File: config.mk
export PLATFORM = ihp-sg13g2
export DESIGN_NAME = veririsc_datapath
export DESIGN_NICKNAME = d
export VERILOG_FILES = /design/src/rtl/veririsc_datapath.sv
export SDC_FILE = /design/constraint.sdc
export NUM_CORES = 1
export LEC_CHECK = 0
export BUFFER_PORTS_ARGS = -buffer_cell sg13g2_buf_1
export CAP_MARGIN = 20
export CELL_PAD_IN_SITES_DETAIL_PLACEMENT = 0
export CELL_PAD_IN_SITES_GLOBAL_PLACEMENT = 1
export CORE_ASPECT_RATIO = 0.9
export CORE_MARGIN = 20
export CORE_UTILIZATION = 40
export DETAILED_ROUTE_END_ITERATION = 7
export HOLD_SLACK_MARGIN = 0.02
export PLACE_DENSITY_LB_ADDON = 0.1
export SYNTH_ARGS = -nofsm -noshare
export SYNTH_HDL_FRONTEND = slang
export SYNTH_SLANG_ARGS = --single-unit
File: constraint.sdc
create_clock -name clk -period 3.1 [get_ports clk]
set_clock_uncertainty 0.15 [all_clocks]
set_input_delay 0.155 -clock clk [delete_from_list [all_inputs] [get_ports clk]]
set_output_delay 0.155 -clock clk [all_outputs]
set_load 0.03 [all_outputs]
File: src/rtl/veririsc_datapath.sv
// VeriRISC sequencing/datapath: phase counter, PC, IR and accumulator with a
// single shared memory port. Control strobes arrive combinationally from the
// controller and take effect at the clock edge that ends the current phase.
module veririsc_datapath #(
    parameter int unsigned AWIDTH = 5,
    parameter int unsigned DWIDTH = 8
) (
    input  logic              clk,
    input  logic              rst,
    input  logic              sel,
    input  logic              rd,
    input  logic              ld_ir,
    input  logic              inc_pc,
    input  logic              halt,
    input  logic              ld_pc,
    input  logic              data_e,
    input  logic              ld_ac,
    input  logic              wr,
    input  logic [DWIDTH-1:0] mem_rdata,
    output logic [2:0]        opcode,
    output logic [2:0]        phase,
    output logic              zero,
    output logic [AWIDTH-1:0] mem_addr,
    output logic [DWIDTH-1:0] mem_wdata,
    output logic              mem_oe,
    output logic              mem_rd,
    output logic              mem_wr,
    output logic              halted
);

    typedef enum logic [2:0] {
        OP_HLT = 3'b000,
        OP_SKZ = 3'b001,
        OP_ADD = 3'b010,
        OP_AND = 3'b011,
        OP_XOR = 3'b100,
        OP_LDA = 3'b101,
        OP_STO = 3'b110,
        OP_JMP = 3'b111
    } op_e;

    logic [2:0]        phase_q, phase_d;
    logic [AWIDTH-1:0] pc_q, pc_d;
    logic [DWIDTH-1:0] ir_q, ir_d;
    logic [DWIDTH-1:0] ac_q, ac_d;
    logic              halted_q, halted_d;
    op_e               op;

    assign op = op_e'(ir_q[DWIDTH-1 -: 3]);

    // Next-state: everything freezes once halted; a halt request still honours
    // the other strobes sampled at the same edge but stops the phase counter.
    always_comb begin
        phase_d  = phase_q;
        pc_d     = pc_q;
        ir_d     = ir_q;
        ac_d     = ac_q;
        halted_d = halted_q;
        if (!halted_q) begin
            if (ld_ir) begin
                ir_d = mem_rdata;
            end
            if (ld_pc) begin
                pc_d = ir_q[AWIDTH-1:0];
            end else if (inc_pc) begin
                pc_d = pc_q + AWIDTH'(1);
            end
            if (ld_ac) begin
                case (op)
                    OP_ADD:  ac_d = ac_q + mem_rdata;
                    OP_AND:  ac_d = ac_q & mem_rdata;
                    OP_XOR:  ac_d = ac_q ^ mem_rdata;
                    OP_LDA:  ac_d = mem_rdata;
                    default: ac_d = ac_q;
                endcase
            end
            if (halt) begin
                halted_d = 1'b1;
            end else begin
                phase_d = phase_q + 3'd1;
            end
        end
    end

    // State registers with asynchronous active-high reset.
    always_ff @(posedge clk or posedge rst) begin
        if (rst) begin
            phase_q  <= '0;
            pc_q     <= '0;
            ir_q     <= '0;
            ac_q     <= '0;
            halted_q <= 1'b0;
        end else begin
            phase_q  <= phase_d;
            pc_q     <= pc_d;
            ir_q     <= ir_d;
            ac_q     <= ac_d;
            halted_q <= halted_d;
        end
    end

    assign opcode    = ir_q[DWIDTH-1 -: 3];
    assign phase     = phase_q;
    assign zero      = (ac_q == '0);
    assign mem_addr  = sel ? pc_q : ir_q[AWIDTH-1:0];
    assign mem_wdata = ac_q;
    assign mem_oe    = data_e;
    assign mem_rd    = rd;
    assign mem_wr    = wr;
    assign halted    = halted_q;

endmodule
==> results of run 1 <==
logic make-up after synthesis:
group / after synthesis
flops: 25
buf+inv: 33
simple gates: 85
mux: 13
compound gates: 71
xor+xnor: 12
per-layer routing:
metal / vias up / track usage / wire [um]
Metal5: - / 0 / 0
Metal4: 0 / 0 / 66
Metal3: 12 / 0.1006 / 3562
Metal2: 813 / 0.1352 / 3668
Metal1: 942 / - / -
area by class of cell:
| type | count | area [um2] | share of cell area |
|---|---|---|---|
| timing repair buffer | 58 | 430.0 | 0.1168 |
| clock inverter | 3 | 16.33 | 0.004436 |
| clock buffer | 5 | 72.58 | 0.01971 |
| inverter | 11 | 61.69 | 0.01676 |
| multi-input combinational | 181 | 1876 | 0.5096 |
| sequential | 25 | 1225 | 0.3327 |
registers in the layout (all words and copies together) (netlist names):
register   flops
phase          3
ir_q           8
mem_wdata      8
pc_q           5
halted         1
where the power goes:
| group | switching, mW | total (mW) | internal [mW] |
|---|---|---|---|
| sequential | 0.0167 | 0.475 | 0.458 |
| clock | 0.0765 | 0.139 | 0.0627 |
| combinational | 0.0899 | 0.144 | 0.0538 |
worst max-delay path: stages, from the launching register on:
cell             delay (ps)
sg13g2_dfrbpq_1         240
sg13g2_xor2_1           250
sg13g2_nand3_1          290
sg13g2_buf_1            190
sg13g2_a21oi_1           90
sg13g2_nand2_1           70
sg13g2_nor4_1           180
sg13g2_nor3_1            80
timing repair:
action / CTS / global route
endpoints found under the setup margin: 0 / 0
hold buffers: 1 / 0
setup buffers: 0 / 0
endpoints found under the hold margin: 2 / 0
stage by stage:
| step | worst slack (ps) | hold slack, ps |
|---|---|---|
| floorplan | 1661 | 128.9 |
| global placement | 1532 | 118.7 |
| detailed placement | 1463 | 122.2 |
| CTS | 1445 | 31.44 |
| global route | 1250 | 41.89 |
| finish | 1452 | 30.40 |
placed cells by master (no fill, tap or decap), drive strengths merged:
cell type and count:
nor4 5, and4 1, a221oi 5, xnor2 6, and3 1, or2 3, nor3 10, o21ai 30
nor2 20, nand4 3, a21o 4, inv 14, nand3b 3, nand3 7, dlygate4sd3 1, or4 1
mux2 13, nand2b 5, dfrbpq 25, buf 62, and2 3, a21oi 23, a22oi 9, nor2b 9
xor2 6, nand2 14
final timing paths:
path	start	end	slack [ps]	cells after the start
hold / removal	mem_rdata[5]	ir_q[5]	30	3
min in group asynchronous	rst	ir_q[2]	110	2
setup / recovery	ir_q[6]	mem_wdata[6]	1450	7
hold reg to reg	phase[2]	phase[2]	130	1
setup reg to reg	ir_q[6]	mem_wdata[6]	1450	7
max in group asynchronous	rst	pc_q[2]	2170	4
==> results_tabular.tex, run 1 <==
\begin{tabular}{lr}
\hline
Metric & Value \\
\hline
\multicolumn{2}{l}{\textbf{Worst setup path}} \\
\quad Data arrival, critical path & 1580 ps \\
\quad Top fanout value on the critical path & 7 \\
\quad Crit end category & flip-flop \\
\quad Element type at the critical path start & flip-flop \\
\quad Category of the most critical setup path & reg -> reg \\
\quad Worst EP required & 3030 ps \\
\multicolumn{2}{l}{\textbf{Logic synthesis}} \\
\quad Dominant combinational cell family by area after synthesis & simple AND/OR/NAND/NOR gates \\
\quad Most repeated cell in the gate-level netlist after synthesis & sg13g2\_o21ai\_1 \\
\quad Number of register bits inferred by synthesis & 25 \\
\quad Post-synthesis share of cell area spent on and, or, nand and nor gates & 0.2247 \\
\quad Mapped cell area & 0.003391 mm2 \\
\quad Top cell types by occurrence after synthesis & sg13g2\_o21ai\_1, sg13g2\_dfrbpq\_1, sg13g2\_a21oi\_1 \\
\quad Leading cell types by total area after synthesis & sg13g2\_dfrbpq\_1, sg13g2\_o21ai\_1, sg13g2\_mux2\_1 \\
\quad Synth Area per Inst & 14.19 um2 \\
\quad Yosys warns & 1 \\
\quad Post-synthesis share of cell area spent on xor and xnor gates & 0.05137 \\
\quad Cells after synthesis & 239 \\
\quad Post-synthesis cell type with the largest combined area & sg13g2\_dfrbpq\_1 \\
\quad Proportion of synthesized chip area in sequential cells & 0.3612 \\
\quad Compound-gate portion of the synthesized area & 0.2070 \\
\quad Syn\_nets & 258 \\
\quad Most used DFF post-synth & sg13g2\_dfrbpq\_1 \\
\quad Share of the synthesized area in the top cell type & 0.3612 \\
\quad Multiplexer share of the synthesized area & 0.07010 \\
\quad Number of distinct standard cells referenced by the synthesized netlist & 32 \\
\multicolumn{2}{l}{\textbf{Route}} \\
\quad Ratio of routed vias to standard cells & 6.244 \\
\quad Detail Route Antenna Nets & 0 \\
\quad Initial drt markers & 87 \\
\quad Routed WL per cell & 25.78 um \\
\quad Via count & 1767 \\
\quad DRC violations left & 0 \\
\quad First-pass DRT Iterations & 4 \\
\quad WL final & 7297 um \\
\multicolumn{2}{l}{\textbf{Power and ir drop}} \\
\quad Largest vdd supply drop & 2.455 mV \\
\quad Total design power & 757.9 uW \\
\quad Leakage & 279.1 nW \\
\quad Power per unit of standard cell area & 205.9 mW/mm2 \\
\multicolumn{2}{l}{\textbf{STA}} \\
\quad Fin crit period & 1648 ps \\
\quad RSZ-0062 raised after global routing & false \\
\quad Max\_slew headroom & 0.8703 \\
\quad Number of max-fanout violations in the final report & 0 \\
\quad Final cycle utilization of the critical path & 0.5316 \\
\quad Hold violation count in the final report & 0 \\
\quad Setup Total Neg Slack & 0 ps \\
\quad Final-report max-slew violation count & 0 \\
\quad Setup violators final & 0 \\
\quad Worst-margin pin slew & 325.2 ps \\
\quad Achievable Freq & 606.9 MHz \\
\multicolumn{2}{l}{\textbf{Finish}} \\
\quad Final core area utilization & 0.4588 \\
\quad Total inserted antenna cells & 0 \\
\quad Fraction of layout instances using a drive strength above 1 & 0.03180 \\
\quad Post-layout instance count excluding filler cells & 283 \\
\quad Finished layout cell area & 0.003681 mm2 \\
\quad Number of nets in the final layout & 301 \\
\quad Total of fill cells in the finished design & 528 \\
\quad Synthesis-to-layout area growth & 8.561\% \\
\multicolumn{2}{l}{\textbf{CTS}} \\
\quad CTS root buffer & sg13g2\_buf\_4 \\
\quad Inserted Clock Buffers & 5 \\
\quad Maximum level of the CTS H-tree & 2 \\
\quad Post-cts resize count & 0 \\
\quad Clock-pin slew reported for the worst setup and hold paths after clock tree synthesis & 50 ps \\
\quad Total clock sinks & 25 \\
\quad Latest clock arrival within the worst-skew pair & 200 ps \\
\quad Clock tree from TritonCTS & done \\
\quad Clock Tree Buf Depth & 2 \\
\multicolumn{2}{l}{\textbf{Placed design}} \\
\quad DP Wirelength & 5737 um \\
\quad Number of buffers added on ports & 36 \\
\quad Placed inst area & 0.003576 mm2 \\
\quad Gp weighted congestion & 0.4967 \\
\quad Instance count after placement with tap cells included & 274 \\
\multicolumn{2}{l}{\textbf{Floorplanning}} \\
\quad Die X & 137.1 um \\
\quad FP Rows & 22 \\
\quad Initial cell density of the core & 0.4227 \\
\quad Y dimension of the die & 127.4 um \\
\quad I/O pin cnt & 43 \\
\quad Core outline area & 0.008023 mm2 \\
\quad Tap cell count & 0 \\
\quad Die Outline Area & 0.01745 mm2 \\
\multicolumn{2}{l}{\textbf{Global route}} \\
\quad Final global-route overflow total & 0 \\
\quad Number of antenna violations at the first check in global routing & 0 \\
\quad Global-route usage over all layers & 0.05780 \\
\quad Global-route wire length before repair & 11530 um \\
\quad Via count of the first global-routing pass & 1827 \\
\quad Largest net degree at the start of global routing & 9 \\
\multicolumn{2}{l}{\textbf{Min path}} \\
\quad Kind of path behind the tightest hold check & in -> reg \\
\multicolumn{2}{l}{\textbf{Job}} \\
\quad Count of max-cap constraint violations & 0 \\
\multicolumn{2}{l}{\textbf{Outcome}} \\
\quad Outcome & completed \\
\hline
\end{tabular}
(Power assumes the default switching activity.)
==> inputs of run 2 (changes only) <==
Settings changed: ABC_AREA set to 1.
Clock period 3.1 ns to 1.65 ns, I/O delays scaled along.
==> results_tabular.tex, run 2 <==
\begin{tabular}{lr}
\hline
Metric & Value \\
\hline
\multicolumn{2}{l}{\textbf{Global route}} \\
\quad Via count of the first global-routing pass & 1488 \\
\quad Metal3 Track Usage GR & 0.08025 \\
\quad Final global-route overflow total & 0 \\
\quad Number of antenna violations at the first check in global routing & 0 \\
\quad Layer with the highest usage after global routing & Metal2 \\
\quad Global-route Metal2 utilization & 0.1438 \\
\quad Global-route usage over all layers & 0.05409 \\
\quad Metal4 usage in global routing & 0 \\
\quad Largest net degree at the start of global routing & 9 \\
\quad Global-route wire length before repair & 9194 um \\
\multicolumn{2}{l}{\textbf{Power and ir drop}} \\
\quad Switching fraction of total power & 0.2405 \\
\quad Sequential power share & 0.622 \\
\quad Share of total power in the clock network & 0.181 \\
\quad Leakage & 217.6 nW \\
\quad Total design power & 1.417 mW \\
\quad Sw power & 340.9 uW \\
\quad Largest vdd supply drop & 1.582 mV \\
\quad Power per unit of standard cell area & 428.7 mW/mm2 \\
\quad Portion of total power attributed to combinational logic & 0.197 \\
\quad Total internal power & 1.076 mW \\
\multicolumn{2}{l}{\textbf{Route}} \\
\quad WL final & 5800 um \\
\quad Detail Route Antenna Nets & 0 \\
\quad DRC violations left & 0 \\
\quad Initial drt markers & 94 \\
\quad Routed WL per cell & 23.20 um \\
\quad First-pass DRT Iterations & 4 \\
\quad Ratio of routed vias to standard cells & 5.860 \\
\quad Via count & 1465 \\
\multicolumn{2}{l}{\textbf{Worst setup path}} \\
\quad Data arrival, critical path & 1420 ps \\
\quad Number of buffer and inverter instances along the worst setup path & 1 \\
\quad Cell with the largest stage delay on the worst path & sg13g2\_dlygate4sd3\_1 \\
\quad Worst EP required & 1570 ps \\
\quad Maximum single-stage delay on the critical path & 410 ps \\
\quad Count of cells along the worst register-to-register path & 14 \\
\quad Startpoint of the most critical register-to-register path & mem\_wdata[0] \\
\quad Ordered list of cells on the worst path & dlygate4sd3\_1 -> nand2\_2 -> o21ai\_1 -> nand2\_2 -> nand2\_2 -> nand2\_2 -> nand2\_2 -> nand2\_2 -> nand2\_2 -> nand2\_2 -> nand2\_2 -> nand2\_2 -> nand3\_1 -> nand3\_1 -> a21oi\_1 \\
\quad Crit end category & flip-flop \\
\quad Family with the most delay on the worst path & simple AND/OR/NAND/NOR gates \\
\quad Category of the most critical setup path & in -> reg \\
\quad R2r setup slk & 200 ps \\
\quad Capturing point of the worst reg2reg path & mem\_wdata[7] \\
\quad Cell type with the highest occurrence count on the critical path & sg13g2\_nand2\_2 \\
\quad Element type at the critical path start & input pin \\
\quad Top fanout value on the critical path & 4 \\
\multicolumn{2}{l}{\textbf{Logic synthesis}} \\
\quad Most used DFF post-synth & sg13g2\_dfrbpq\_1 \\
\quad Mapped cell area & 0.002745 mm2 \\
\quad Cells after synthesis & 195 \\
\quad Yosys warns & 1 \\
\quad Syn\_nets & 214 \\
\quad Leading cell types by total area after synthesis & sg13g2\_dfrbpq\_1, sg13g2\_o21ai\_1, sg13g2\_inv\_1 \\
\quad Number of register bits inferred by synthesis & 25 \\
\quad Top cell types by occurrence after synthesis & sg13g2\_inv\_1, sg13g2\_dfrbpq\_1, sg13g2\_nor2\_1 \\
\quad Proportion of synthesized chip area in sequential cells & 0.4462 \\
\quad Post-synthesis cell type with the largest combined area & sg13g2\_dfrbpq\_1 \\
\quad Most repeated cell in the gate-level netlist after synthesis & sg13g2\_inv\_1 \\
\quad Number of distinct standard cells referenced by the synthesized netlist & 23 \\
\quad Share of the synthesized area in the top cell type & 0.4462 \\
\quad Synth Area per Inst & 14.08 um2 \\
\multicolumn{2}{l}{\textbf{Finish}} \\
\quad Storage cell area & 0.001225 mm2 \\
\quad Combined area of the multi-input logic cells & 0.001295 mm2 \\
\quad Synthesis-to-layout area growth & 20.42\% \\
\quad Number of nets in the final layout & 268 \\
\quad Fraction of layout instances using a drive strength above 1 & 0.06800 \\
\quad Most common cell after layout, fill and taps aside & sg13g2\_buf\_1 \\
\quad Post-layout instance count excluding filler cells & 250 \\
\quad Total of fill cells in the finished design & 399 \\
\quad Leading cell types in the layout, fill and taps excluded & sg13g2\_buf\_1, sg13g2\_inv\_1, sg13g2\_dfrbpq\_1, sg13g2\_nor2\_1, sg13g2\_o21ai\_1 \\
\quad Total inserted antenna cells & 0 \\
\multicolumn{2}{l}{\textbf{STA}} \\
\quad Setup violators final & 0 \\
\quad Max\_slew headroom & 0.8593 \\
\quad RSZ-0062 raised after global routing & false \\
\quad Hold violation count in the final report & 0 \\
\quad Setup Total Neg Slack & 0 ps \\
\quad Worst-margin pin slew & 352.8 ps \\
\quad Final cycle utilization of the critical path & 0.9062 \\
\quad Achievable Freq & 668.8 MHz \\
\quad Final-report max-slew violation count & 0 \\
\quad Number of max-fanout violations in the final report & 0 \\
\quad Fin crit period & 1495 ps \\
\multicolumn{2}{l}{\textbf{CTS}} \\
\quad Clock-pin slew reported for the worst setup and hold paths after clock tree synthesis & 50 ps \\
\quad Inserted Clock Buffers & 5 \\
\quad Total clock sinks & 25 \\
\quad Clock tree from TritonCTS & done \\
\quad Clock Tree Buf Depth & 2 \\
\quad CTS root buffer & sg13g2\_buf\_4 \\
\quad Maximum level of the CTS H-tree & 2 \\
\quad Number of buffers added for setup after CTS & 0 \\
\quad Latest clock arrival within the worst-skew pair & 190 ps \\
\multicolumn{2}{l}{\textbf{Floorplanning}} \\
\quad Die Outline Area & 0.01510 mm2 \\
\quad FP Rows & 20 \\
\quad Y dimension of the die & 118.6 um \\
\quad Tap cell count & 0 \\
\quad Initial cell density of the core & 0.4180 \\
\quad Die X & 127.3 um \\
\quad I/O pin cnt & 43 \\
\quad Core outline area & 0.006568 mm2 \\
\multicolumn{2}{l}{\textbf{Placed design}} \\
\quad Gp weighted congestion & 0.5047 \\
\quad DP Wirelength & 4502 um \\
\quad Number of buffers added on ports & 36 \\
\quad Instance count after placement with tap cells included & 231 \\
\multicolumn{2}{l}{\textbf{Outcome}} \\
\quad Outcome & completed \\
\multicolumn{2}{l}{\textbf{Min path}} \\
\quad Kind of path behind the tightest hold check & in -> async \\
\multicolumn{2}{l}{\textbf{Job}} \\
\quad Count of max-cap constraint violations & 0 \\
\hline
\end{tabular}
[run 2: logic make-up (layout without fill, tap and decap cells)]
kind of cell / Yosys count / in the layout / synth area share
mux: 5 / 5 / 0.03305
flops: 25 / 25 / 0.4462
compound gates: 49 / 49 / 0.1830
xor+xnor: 8 / 8 / 0.04231
buf+inv: 39 / 94 / 0.08329
simple gates: 69 / 69 / 0.2122
[run 2: power by group through the flow]
stage                     registers, mW  clock network (mW)  logic [mW]
after CTS                         0.881               0.268       0.284
final                             0.881               0.257       0.279
after global routing              0.886               0.293       0.310
after detailed placement          0.892                   0       0.257
after global placement            0.890                   0       0.255
after floorplan                   0.907                   0       0.171
[run 2: final cells by class]
type | count | share of cell area
Multi-Input combinational cell | 131 | 0.3919
Sequential cell | 25 | 0.3705
Timing Repair Buffer | 56 | 0.1614
Inverter | 30 | 0.04940
Clock buffer | 5 | 0.02195
Clock inverter | 3 | 0.004940
[run 2: through the flow]
step                utilization  instance area (um2)  worst slack, ps  hold slack (ps)
floorplan                     -                 2745            237.4            38.46
global placement         0.4577                 3006            266.9            15.12
CTS                      0.5061                 3324            110.5            78.13
global route             0.5033                 3306            18.27            82.66
detailed placement       0.4577                 3006            229.5            15.12
finish                   0.5033                 3306            154.8            73.82
[run 2: repair_timing]
item	CTS	global route
resized for setup	0	1
hold buffers	14	0
endpoints found under the setup margin	0	1
hold endpoints to repair	20	0
[run 2: layer usage]
| metal | wire, um | up-vias |
|---|---|---|
| Metal3 | 2517 | 32 |
| Metal2 | 3185 | 656 |
| Metal1 | - | 777 |
| Metal4 | 97 | 0 |
| Metal5 | 0 | - |
[run 2: worst register-to-register path, stage by stage, from the launching register on]
cell	delay [ps]
sg13g2_dfrbpq_1	240
sg13g2_nand2_2	90
sg13g2_o21ai_1	150
sg13g2_nand2_2	80
sg13g2_nand2_2	50
sg13g2_nand2_2	60
sg13g2_nand2_2	50
sg13g2_nand2_2	60
sg13g2_nand2_2	50
sg13g2_nand2_2	60
sg13g2_nand2_2	50
sg13g2_nand2_2	60
sg13g2_nand3_1	50
sg13g2_nand3_1	80
sg13g2_a21oi_1	70
[run 2: worst max-delay path by stage]
| stage | endpoint | start | cells past startpoint | slack, ps |
|---|---|---|---|---|
| floorplan | mem_wdata[7] | mem_wdata[0] | 14 | 240 |
| global placement | mem_wdata[7] | mem_wdata[0] | 14 | 270 |
| detailed placement | mem_wdata[7] | mem_wdata[0] | 14 | 230 |
| CTS | mem_wdata[7] | mem_rdata[0] | 16 | 110 |
| global route | mem_wdata[7] | mem_rdata[0] | 15 | 20 |
| finish | mem_wdata[7] | mem_rdata[0] | 15 | 150 |
==> inputs of run 3 (changes only) <==
Settings changed: CORE_MARGIN 20 to unset, CTS_BUF_LIST set to sg13g2_buf_8.
==> results_tabular.tex, run 3 (synthesis results as in run 2) <==
\begin{tabular}{lr}
\hline
Metric & Value \\
\hline
\multicolumn{2}{l}{\textbf{Outcome}} \\
\quad Outcome & completed \\
\multicolumn{2}{l}{\textbf{STA}} \\
\quad Setup Total Neg Slack & 0 ps \\
\quad Final cycle utilization of the critical path & 0.8849 \\
\quad Max\_slew headroom & 0.8581 \\
\quad Fin crit period & 1460 ps \\
\quad Setup violators final & 0 \\
\quad Worst slack on hold paths & 22.93 ps \\
\quad Hold violation count in the final report & 0 \\
\quad RSZ-0062 raised after global routing & false \\
\quad Final-report max-slew violation count & 0 \\
\quad Number of max-fanout violations in the final report & 0 \\
\quad Achievable Freq & 684.9 MHz \\
\quad Worst-margin pin slew & 355.7 ps \\
\multicolumn{2}{l}{\textbf{Route}} \\
\quad Ratio of routed vias to standard cells & 5.844 \\
\quad Initial drt markers & 80 \\
\quad Via count & 1420 \\
\quad WL final & 5595 um \\
\quad DRC violations left & 0 \\
\quad Routed WL per cell & 23.02 um \\
\quad First-pass DRT Iterations & 4 \\
\quad Detail Route Antenna Nets & 0 \\
\multicolumn{2}{l}{\textbf{CTS}} \\
\quad Post-cts resize count & 0 \\
\quad Inserted Clock Buffers & 5 \\
\quad Total clock sinks & 25 \\
\quad Latest clock arrival within the worst-skew pair & 140 ps \\
\quad Maximum level of the CTS H-tree & 2 \\
\quad Clock tree from TritonCTS & done \\
\quad Clock-pin slew reported for the worst setup and hold paths after clock tree synthesis & 30 ps \\
\quad Clock Tree Buf Depth & 2 \\
\quad CTS root buffer & sg13g2\_buf\_8 \\
\quad Hold-fix buffers at CTS & 5 \\
\quad Number of buffers added for setup after CTS & 0 \\
\multicolumn{2}{l}{\textbf{Min path}} \\
\quad Source of the worst hold timing path & mem\_rdata[5] \\
\quad Kind of path behind the tightest hold check & in -> reg \\
\quad Worst hold stages & 3 \\
\multicolumn{2}{l}{\textbf{Finish}} \\
\quad Number of nets in the final layout & 261 \\
\quad Finished layout cell area & 0.003215 mm2 \\
\quad Total inserted antenna cells & 0 \\
\quad Total of fill cells in the finished design & 411 \\
\quad Most common cell after layout, fill and taps aside & sg13g2\_buf\_1 \\
\quad Fraction of layout instances using a drive strength above 1 & 0.06584 \\
\quad Leading cell types in the layout, fill and taps excluded & sg13g2\_buf\_1, sg13g2\_inv\_1, sg13g2\_dfrbpq\_1, sg13g2\_nor2\_1, sg13g2\_o21ai\_1 \\
\quad Synthesis-to-layout area growth & 17.12\% \\
\multicolumn{2}{l}{\textbf{Worst setup path}} \\
\quad Category of the most critical setup path & reg -> reg \\
\quad Top fanout value on the critical path & 5 \\
\quad R2r setup slk & 190 ps \\
\quad Cell with the largest stage delay on the worst path & sg13g2\_dfrbpq\_1 \\
\quad Maximum single-stage delay on the critical path & 240 ps \\
\quad Crit end category & flip-flop \\
\quad Worst setup path end & mem\_wdata[7] \\
\quad Data arrival, critical path & 1330 ps \\
\quad Critical path origin & mem\_wdata[0] \\
\quad Ordered list of cells on the worst path & nand2\_2 -> o21ai\_1 -> nand2\_2 -> nand2\_2 -> nand2\_2 -> nand2\_2 -> nand2\_2 -> nand2\_2 -> nand2\_2 -> nand2\_2 -> nand2\_2 -> nand3\_1 -> nand3\_1 -> a21oi\_1 \\
\quad Cell type with the highest occurrence count on the critical path & sg13g2\_nand2\_2 \\
\quad Element type at the critical path start & flip-flop \\
\quad Capturing point of the worst reg2reg path & mem\_wdata[7] \\
\quad Count of cells along the worst register-to-register path & 14 \\
\quad Startpoint of the most critical register-to-register path & mem\_wdata[0] \\
\quad Worst EP required & 1520 ps \\
\multicolumn{2}{l}{\textbf{Global route}} \\
\quad Number of antenna violations at the first check in global routing & 0 \\
\quad Final global-route overflow total & 0 \\
\quad Via count of the first global-routing pass & 1458 \\
\quad Global-route usage over all layers & 0.05704 \\
\quad Largest net degree at the start of global routing & 9 \\
\quad Global-route wire length before repair & 8906 um \\
\multicolumn{2}{l}{\textbf{Placed design}} \\
\quad Number of buffers added on ports & 36 \\
\quad Placed inst area & 0.002999 mm2 \\
\quad DP Wirelength & 4365 um \\
\quad Gp weighted congestion & 0.4948 \\
\multicolumn{2}{l}{\textbf{Floorplanning}} \\
\quad I/O pin cnt & 43 \\
\quad Core outline area & 0.006568 mm2 \\
\quad Y dimension of the die & 113.6 um \\
\quad Die X & 122.3 um \\
\quad Tap cell count & 0 \\
\quad Die Outline Area & 0.01389 mm2 \\
\quad FP Rows & 20 \\
\quad Initial cell density of the core & 0.4180 \\
\multicolumn{2}{l}{\textbf{Power and ir drop}} \\
\quad Power per unit of standard cell area & 477.1 mW/mm2 \\
\quad Largest vdd supply drop & 2.445 mV \\
\quad Leakage & 220.3 nW \\
\multicolumn{2}{l}{\textbf{Job}} \\
\quad Count of max-cap constraint violations & 0 \\
\hline
\end{tabular}
==> run 3: cell types whose count changed in the layout (fill, tap and decap cells not counted), sizes merged <==
| cell | delta |
|---|---|
| buf | +2 |
| dlygate4sd3 | -9 |
==> run 3: power breakdown <==
part	total (mW)	internal, mW	switching (mW)
sequential	0.884	0.856	0.0271
combinational	0.264	0.0935	0.171
clock	0.386	0.229	0.156
==> run 3: worst min path at each step <==
stage / endpoint
floorplan: pc_q[1]
global placement: mem_oe
detailed placement: mem_oe
CTS: ir_q[0]
global route: ir_q[1]
finish: ir_q[5]
==> run 3: metrics by stage <==
stage	utilization	std cells	total power, mW	worst slack (ps)
2_1_floorplan	-	195	1.078	237.4
3_3_place_gp	0.4566	230	1.142	267.7
3_5_place_dp	0.4566	230	1.146	229.9
4_1_cts	0.4895	243	1.547	210.0
5_1_grt	0.4895	243	1.609	99.45
6_report	0.4895	243	1.534	189.9
==> run 3: worst max-delay path: cells and delay by family (launching register included) <==
kind | cells | cell delay (ps)
AOI/OAI and AO/OA | 2 | 230
and+or+nand+nor | 12 | 730
DFF | 1 | 240
==> run 3: per-layer routing <==
layer	wire length, um	GRT usage
Metal2	2956	0.1422
Metal3	2551	0.09156
Metal4	87	0
Metal5	0	0
==> run 3: final cells by class <==
| cell class | count | area (um2) | share of cell area |
|---|---|---|---|
| clock inverter | 3 | 16.33 | 0.005079 |
| inverter | 30 | 163.3 | 0.05079 |
| clock buffer | 5 | 117.9 | 0.03668 |
| timing repair buffer | 49 | 401.0 | 0.1247 |
| sequential | 25 | 1225 | 0.3809 |
| multi-input combinational | 131 | 1292 | 0.4018 |
